### src/rtl/seq_addsub_nibble.sv
// Sequential two's-complement adder/subtractor: one 4-bit carry-lookahead
// slice evaluated per clock, LSB nibble first, carry chained through a register.
module seq_addsub_nibble #(
   parameter int WIDTH = 16
) (
   input  logic             clk,
   input  logic             rst,
   input  logic             start,
   input  logic             sub,
   input  logic [WIDTH-1:0] a,
   input  logic [WIDTH-1:0] b,
   output logic             busy,
   output logic             done,
   output logic [WIDTH-1:0] s,
   output logic             cout,
   output logic             ovf,
   output logic             zero
);

   localparam int NIB = WIDTH / 4;
   localparam int IW  = (NIB > 1) ? $clog2(NIB) : 1;
   localparam logic [IW-1:0] LAST = IW'(NIB - 1);

   typedef enum logic [1:0] {IDLE, RUN, DONE} state_t;

   state_t           state;
   logic [WIDTH-1:0] a_r;
   logic [WIDTH-1:0] b_r;
   logic [WIDTH-1:0] acc;
   logic             carry;
   logic [IW-1:0]    idx;

   logic [IW+1:0]    base;
   logic [3:0]       sa, sb, p, g, c, sum;
   logic             pout, gout, grp_cout;
   logic [WIDTH-1:0] acc_next;

   assign base = {idx, 2'b00};
   assign sa   = a_r[base +: 4];
   assign sb   = b_r[base +: 4];

   // Lookahead slice: every internal carry is a flat sum of products of p/g and carry.
   // NOTE: acc_next gets a full default before the partial nibble write, so no latch is inferred.
   always_comb begin
      p        = sa ^ sb;
      g        = sa & sb;
      c[0]     = carry;
      c[1]     = g[0] | (p[0] & carry);
      c[2]     = g[1] | (p[1] & g[0]) | (p[1] & p[0] & carry);
      c[3]     = g[2] | (p[2] & g[1]) | (p[2] & p[1] & g[0]) | (p[2] & p[1] & p[0] & carry);
      pout     = &p;
      gout     = g[3] | (p[3] & g[2]) | (p[3] & p[2] & g[1]) | (p[3] & p[2] & p[1] & g[0]);
      grp_cout = gout | (pout & carry);
      sum      = p ^ c;
      acc_next = acc;
      acc_next[base +: 4] = sum;
   end

   // NOTE: all state here is updated with non-blocking assignments so every register samples pre-edge values.
   always_ff @(posedge clk) begin
      if (rst) begin
         state <= IDLE;
         a_r   <= '0;
         b_r   <= '0;
         acc   <= '0;
         carry <= 1'b0;
         idx   <= '0;
         busy  <= 1'b0;
         done  <= 1'b0;
         s     <= '0;
         cout  <= 1'b0;
         ovf   <= 1'b0;
         zero  <= 1'b0;
      end else begin
         case (state)
            IDLE: begin
               if (start) begin
                  a_r   <= a;
                  b_r   <= sub ? ~b : b;
                  carry <= sub;
                  idx   <= '0;
                  busy  <= 1'b1;
                  state <= RUN;
               end
            end
            RUN: begin
               acc   <= acc_next;
               carry <= grp_cout;
               idx   <= idx + 1'b1;
               if (idx == LAST) begin
                  // Carry into the MSB is c[3] of the top slice; ovf compares it with the carry out.
                  s     <= acc_next;
                  cout  <= grp_cout;
                  ovf   <= c[3] ^ grp_cout;
                  zero  <= (acc_next == '0);
                  done  <= 1'b1;
                  state <= DONE;
               end
            end
            DONE: begin
               done  <= 1'b0;
               busy  <= 1'b0;
               state <= IDLE;
            end
            default: state <= IDLE;
         endcase
      end
   end

endmodule

### config.mk
export PLATFORM = asap7
export DESIGN_NAME = seq_addsub_nibble
export DESIGN_NICKNAME = d
export VERILOG_FILES = /design/src/rtl/seq_addsub_nibble.sv
export SDC_FILE = /design/constraint.sdc
export NUM_CORES = 1
export LEC_CHECK = 0
export ABC_AREA = 0
export BUFFER_PORTS_ARGS = -buffer_cell BUFx2_ASAP7_75t_R
export CORE_MARGIN = 2
export CORE_UTILIZATION = 45
export CORNER = TC
export DETAILED_ROUTE_END_ITERATION = 7
export PLACE_DENSITY = 0.65
export SYNTH_ARGS = -nofsm -noshare
export SYNTH_HDL_FRONTEND = slang
export SYNTH_SLANG_ARGS = --single-unit
### constraint.sdc
# times in ps, capacitances in fF
create_clock -name clk -period 615 [get_ports clk]
set_input_delay 61.5 -clock clk [delete_from_list [all_inputs] [get_ports clk]]
set_output_delay 61.5 -clock clk [all_outputs]
set_load 5 [all_outputs]
==> results of run 1 <==
## where the power goes
group | internal (mW) | total [mW] | switching, mW
clock network | 0.0446 | 0.0886 | 0.0440
registers | 0.147 | 0.155 | 0.00801
logic | 0.0400 | 0.0809 | 0.0409
total | 0.231 | 0.324 | 0.0929
## stage by stage
| step | hold WS, ps | setup WS [ps] | cell area (µm²) | total power [mW] |
|---|---|---|---|---|
| floorplan | 51.4 | 109 | 55.9 | 0.231 |
| global placement | 52.9 | 97.7 | 60.1 | 0.241 |
| detailed placement | 53.4 | 86.6 | 60.1 | 0.241 |
| CTS | 27.0 | 84.4 | 61.7 | 0.326 |
| global route | 24.7 | 65.5 | 61.7 | 0.335 |
| finish | 29.0 | 78.8 | 61.7 | 0.324 |
## kinds of logic (layout without fill, tap and decap cells)
group	count (synthesis)	in the layout
simple gates	124	124
compound gates	123	123
buf+inv	73	120
flops	71	71
xor+xnor	19	19
fa+ha+maj	3	3
## worst max path at each step
stage / slack, ps / cells past startpoint / to
after floorplan: 109 / 13 / zero
after global placement: 98 / 11 / zero
final: 79 / 11 / zero
after CTS: 84 / 11 / zero
after detailed placement: 87 / 11 / zero
after global routing: 66 / 11 / zero
## critical path: stages, from the launching register on
cell and delay (ps):
DFFHQNx1 101, INVx2 58, OAI21x1 17, AO21x1 28, FAx1 42, INVx1 22, FAx1 80, AO32x1 37
AND5x1 41, AND5x1 43, AND4x1 31, AO21x2 21
## registers in the layout, indices dropped and copies added (netlist names), 2 cells and up
| name | count |
|---|---|
| idx | 2 |
| acc | 13 |
| b_r | 16 |
| state | 2 |
| a_r | 16 |
| s | 16 |
## cell usage in the layout, fill, tap and decap left out, types with 4 or more instances in the layout
| master | netlist | final |
|---|---|---|
| AND2x2 | 19 | 19 |
| INVx1 | 42 | 42 |
| AO32x1 | 4 | 4 |
| BUFx3 | 0 | 6 |
| OA211x2 | 65 | 65 |
| OAI21x1 | 4 | 4 |
| XOR2x2 | 17 | 17 |
| AOI21x1 | 6 | 6 |
| AOI211x1 | 4 | 4 |
| NAND2x1 | 72 | 72 |
| OA21x2 | 4 | 4 |
| DFFHQNx1 | 71 | 71 |
| OR3x1 | 5 | 5 |
| AO211x2 | 8 | 8 |
| NOR2x1 | 8 | 8 |
| AO22x1 | 4 | 4 |
| OR2x2 | 8 | 8 |
| AO21x1 | 13 | 13 |
| BUFx4 | 0 | 9 |
| BUFx2 | 22 | 59 |
## final cells by class
cell class	count	area, µm²	share of cell area (%)
well taps	80	2.33	3.78
clock buffers	14	1.55	2.51
multi-input cells	269	30.5	49.4
inverters	44	2.01	3.26
repair buffers	62	4.61	7.47
flip-flops and latches	71	20.7	33.6
## metal layers
| layer | wire length, µm | track usage, % | vias to the layer above |
|---|---|---|---|
| M5 | 59 | 2.67 | 2 |
| M2 | 449 | 12.8 | 1940 |
| M7 | 0 | 0 | - |
| M6 | 0 | 0 | 0 |
| M1 | - | - | 1501 |
| M3 | 448 | 9.47 | 139 |
| M4 | 86 | 2.49 | 44 |
==> summary.txt, run 1 <==
Status
  • Status: completed

Synth
  • Synth Flop Type: DFFHQNx1
  • Post-synthesis register bit count: 71
  • Async SR Flop Fraction: 0%
  • XOR/XNOR Fraction of Synth Area: under 10%
  • Complex-gate fraction of the synthesized area: between 20% and 30%
  • Synth Instances: approximately 410
  • Synth area leader: DFFHQNx1
  • Share of the synthesized area in the top cell type: between 30 and 40%
  • Register area share after synthesis: between 30% and 40%
  • Net Count, Synth: between 400 and 500
  • Combinational family with the most area after synthesis: compound AO/OA/AOI/OAI gates
  • Largest cells by area after synthesis: DFFHQNx1 37%, OA211x2 14%, NAND2x1 11%
  • Synth warnings: 1
  • Most frequent cell after synthesis: NAND2x1
  • Adder-Cell Fraction of Synth Area: 0.965%
  • Post-Syn Area: 55.9 µm²
  • Syn Area/Cell: between 0.1 and 0.15 µm²
  • Commonest cells post-synth: 72 x NAND2x1, 71 x DFFHQNx1, 65 x OA211x2, 42 x INVx1, 22 x BUFx2
  • Synth unique cells: 40
  • Simple-gate area share of the yosys netlist: between 10% and 20%

Global routing
  • Total global-route track usage: 5.55%
  • Vias in the first global route: 3371
  • Overflow after GRT: 0
  • Largest net degree at the start of global routing: 62
  • First-pass GRT wire length: between 1.5 and 2 mm

Setup path
  • Flop2flop setup slack: 79 ps
  • WP data arrival: 587 ps
  • CP Class: register to register
  • Critical register-to-register path endpoint: zero
  • Crit end category: register
  • CP Launch Point: idx[0]
  • CP required: ~670 ps
  • CP Launch Type: register
  • Crit Reg-Reg Startpoint: idx[0]
  • Worst R2R Path Depth: 11
  • Critical path peak fanout: 17

CTS
  • Worst-path clk slew: 22 ps
  • Clock buffer depth: 2
  • TritonCTS sink count: slightly above 70
  • Htree depth: 3
  • Worst-skew pair later-pin latency: 63 ps
  • CTS tree: done
  • TritonCTS buffer count: 9
  • Hold-fix buffers, CTS: 0
  • Number of gates resized after cts: 0
  • Post CTS Setup Buffer Count: 0
  • CTS Root Cell: BUFx4

STA
  • Max-slew violations: 0
  • Max_slew headroom: about two fifths
  • Hold Violations, Final: 0
  • Fmax: 1.87 GHz
  • Skew final: approximately 4.2 ps
  • Final min period: between 500 and 600 ps
  • Final setup viols: 0
  • Final worst-path cycle share: between 80% and 90%
  • Post-route setup TNS: 0 ps
  • RSZ-0062 raised after global routing: no
  • Slew of the pin with the lowest slew margin: a little under 200 ps

Detailed routing
  • Via-to-Cell Ratio: about 6.7
  • Final WL: roughly 1.0 mm
  • DRT Pass-1 Iters: 5
  • Post-route ant nets: 0
  • DRC Markers: 0
  • Starting DRT DRC Count: approximately 120
  • DR WL/cell: slightly below 2 µm
  • Vias: 3626

Floorplan
  • Die area: 229 µm²
  • Initial Util: 46.8%
  • Core Region: between 100 and 150 µm²
  • Chip Height: roughly 15 µm
  • Core Rows: 40
  • I/O pin cnt: between 50 and 60
  • Die X: between 15 and 20 µm

Placement
  • Number of buffers added on ports: 56
  • DPL Wire Length: a little under 800 µm
  • Dpl cells: between 500 and 600
  • GP Congestion: roughly 0.55

Power
  • Power per Cell Area: 5260 nW/µm²
  • Leakage: between 50 and 60 nW
  • Max VDD drop: around 0.0023 V

Layout
  • Non-filler cells, final: 540
  • Synth-to-Final Area Change: 10.3%
  • Share of cells above drive strength 1: between 40% and 50%
  • Fillers: around 660
  • Fin util: ~52%
  • Antenna diodes: 0
  • Nets: 495

Min path
  • Tightest Hold Check Type: primary input to register
  • Hold EP: s[15]
  • Hold Path Depth: 2
  • Min-delay src: rst

Run
  • MaxCap Viol Count: 0
Note: power is estimated with default switching activity, not from simulation.
==> inputs of run 2 (changes only) <==
==> constraint.sdc (replaced) <==
# times in ps, capacitances in fF
create_clock -name clk -period 615 [get_ports clk]
set_input_delay 123 -clock clk [delete_from_list [all_inputs] [get_ports clk]]
set_output_delay 123 -clock clk [all_outputs]
set_load 5 [all_outputs]
==> summary.txt, run 2 (synthesis results as in run 1) <==
Status
  • Status: completed

CTS
  • TritonCTS buffer count: 9 (unchanged)
  • Post CTS Setup Buffer Count: 0 (unchanged)
  • TritonCTS sink count: 71 (unchanged)
  • Worst-skew pair later-pin latency: 64 ps (+2 ps)
  • CTS Root Cell: BUFx4
  • CTS tree: done
  • Clock buffer depth: 2 (unchanged)
  • Worst-path clk slew: 23 ps (+2 ps)
  • Hold-fix buffers, CTS: 0 (unchanged)
  • Htree depth: 3 (unchanged)
  • Number of gates resized after cts: 0 (unchanged)

Detailed routing
  • DR WL/cell: 1.92 µm (-0.56%)
  • Starting DRT DRC Count: 95 (-17%)
  • Via-to-Cell Ratio: 6.72 (about the same)
  • DRT Pass-1 Iters: 4 (-1)
  • M4 WL post-DR: 81 µm (-5.8%)
  • DRC Markers: 0 (unchanged)
  • Post-route ant nets: 0 (unchanged)
  • M3 wire length: 441 µm (-1.6%)
  • M2 WL: 459 µm (+2.2%)
  • Final WL: 1.04 mm (-0.19%)
  • Vias: 3642 (+0.44%)

Power
  • Gate power share: 23.9% (-1.1 points)
  • Sw Share: 29.5% (+0.85 points)
  • Leakage: 53.3 nW (+0.99%)
  • Power per Cell Area: 5450 nW/µm² (+3.7%)
  • Total Power: 0.338 mW (+4.3%)
  • Clock share of power: 30.4% (+3.1 points)
  • Internal Dissipation: 0.238 mW (+3.1%)
  • Switching Power: 0.0998 mW (+7.4%)
  • Max VDD drop: 0.00204 V (-10%)
  • Flop pwr share: 45.7% (-2.0 points)

Layout
  • Largest regs: a_r: 16 flops, b_r: 16 flops, s: 16 flops
  • Synth-to-Final Area Change: 11.0%
  • Share of cells above drive strength 1: 45.7% (+0.24 points)
  • Fin util: 51.9% (+0.29 points)
  • Non-filler cells, final: 542 (+0.37%)
  • Post-route cell area: 62.0 µm² (+0.57%)
  • Antenna diodes: 0 (unchanged)
  • Most common cell after layout, fill and taps aside: NAND2x1
  • Most frequent cells in the layout: 72 x NAND2x1, 71 x DFFHQNx1, 65 x OA211x2
  • Nets: 495 (unchanged)

STA
  • Fmax: 1.88 GHz (+0.97%)
  • Slew of the pin with the lowest slew margin: 211 ps (+17.8 ps)
  • Max_slew headroom: 34.0% (-5.6 points)
  • Post-route setup TNS: 0 ps (unchanged)
  • Worst hold margin: 52.6 ps (+23.6 ps)
  • Final worst-path cycle share: 86.3% (-0.84 points)
  • Max-slew violations: 0 (unchanged)
  • Final min period: 531 ps (-5.15 ps)
  • Final worst slack: 84.0 ps (+5.15 ps)
  • Final setup viols: 0 (unchanged)
  • Skew final: 5.02 ps (+0.826 ps)
  • RSZ-0062 raised after global routing: no
  • Hold Violations, Final: 0 (unchanged)

Floorplan
  • Die X: 15.1 µm (unchanged)
  • I/O pin cnt: 57 (unchanged)
  • Chip Height: 15.1 µm (unchanged)
  • Initial Util: 46.8% (unchanged)
  • Core Rows: 40 (unchanged)
  • Die area: 229 µm² (unchanged)
  • Core Region: 120 µm² (unchanged)

Setup path
  • Critical-path cell list: INVx2 -> OAI21x1 -> AO21x1 -> FAx1 -> INVx1 -> FAx1 -> AO32x1 -> AND5x1 -> AND5x1 -> AND4x1 -> AO21x2
  • WP data arrival: 583 ps (-3 ps)
  • Crit end category: register
  • Largest delay share family, worst path: adder cells
  • CP Launch Type: register
  • CP required: 667 ps (+2 ps)
  • Critical path peak fanout: 17 (unchanged)
  • CP Buf/Inv Count: 2 (unchanged)
  • Crit-path max cell delay: 101 ps (about the same)
  • CP max stage cell: DFFHQNx1
  • CP Class: register to register

Placement
  • Pre-CTS setup slack: 85.0 ps (-1.66 ps)
  • Number of buffers added on ports: 56 (unchanged)
  • Area after DPL: 60.1 µm² (unchanged)
  • GP Congestion: 0.556 (+0.87%)
  • DPL Wire Length: 773 µm (-0.63%)
  • Dpl cells: 526 (unchanged)

Min path
  • Tightest Hold Check Type: register to register

Global routing
  • Vias in the first global route: 3363 (-0.24%)
  • Largest net degree at the start of global routing: 62 (unchanged)
  • Overflow after GRT: 0 (unchanged)
  • Total global-route track usage: 5.49% (-0.068 points)
  • First-pass GRT wire length: 1.65 mm (-0.54%)

Run
  • MaxCap Viol Count: 0 (unchanged)
## run 2: final timing paths
kind,slack (ps),cells after the start,endpoint,start
min,53,1,s[13],s[13]
max reg2reg,84,11,zero,idx[0]
min reg2reg,53,1,s[13],s[13]
max,84,11,zero,idx[0]
## run 2: power groups by stage
| stage | sequential (mW) | clock (mW) | combinational (mW) |
|---|---|---|---|
| 3_3_place_gp | 0.160 | 0 | 0.0803 |
| 4_1_cts | 0.155 | 0.104 | 0.0812 |
| 6_report | 0.155 | 0.103 | 0.0809 |
| 5_1_grt | 0.155 | 0.108 | 0.0854 |
| 2_1_floorplan | 0.158 | 0 | 0.0731 |
| 3_5_place_dp | 0.160 | 0 | 0.0809 |
## run 2: final cells by class
| type | instances | area [µm²] |
|---|---|---|
| Fill cell | 642 | 57.5 |
| Multi-Input combinational cell | 269 | 30.5 |
| Sequential cell | 71 | 20.7 |
| Timing Repair Buffer | 62 | 4.61 |
| Tap cell | 80 | 2.33 |
| Inverter | 44 | 2.01 |
| Clock buffer | 13 | 1.65 |
| Clock inverter | 3 | 0.248 |
## run 2: per-layer routing
metal | up-vias | part of all wire (%) | global-route usage (%)
M2 | 1924 | 44 | 13.1
M1 | 1502 | - | -
M7 | - | 0 | 0
M5 | 0 | 5.8 | 2.53
M3 | 173 | 42 | 9.33
M6 | 0 | 0 | 0
M4 | 43 | 7.8 | 2.12
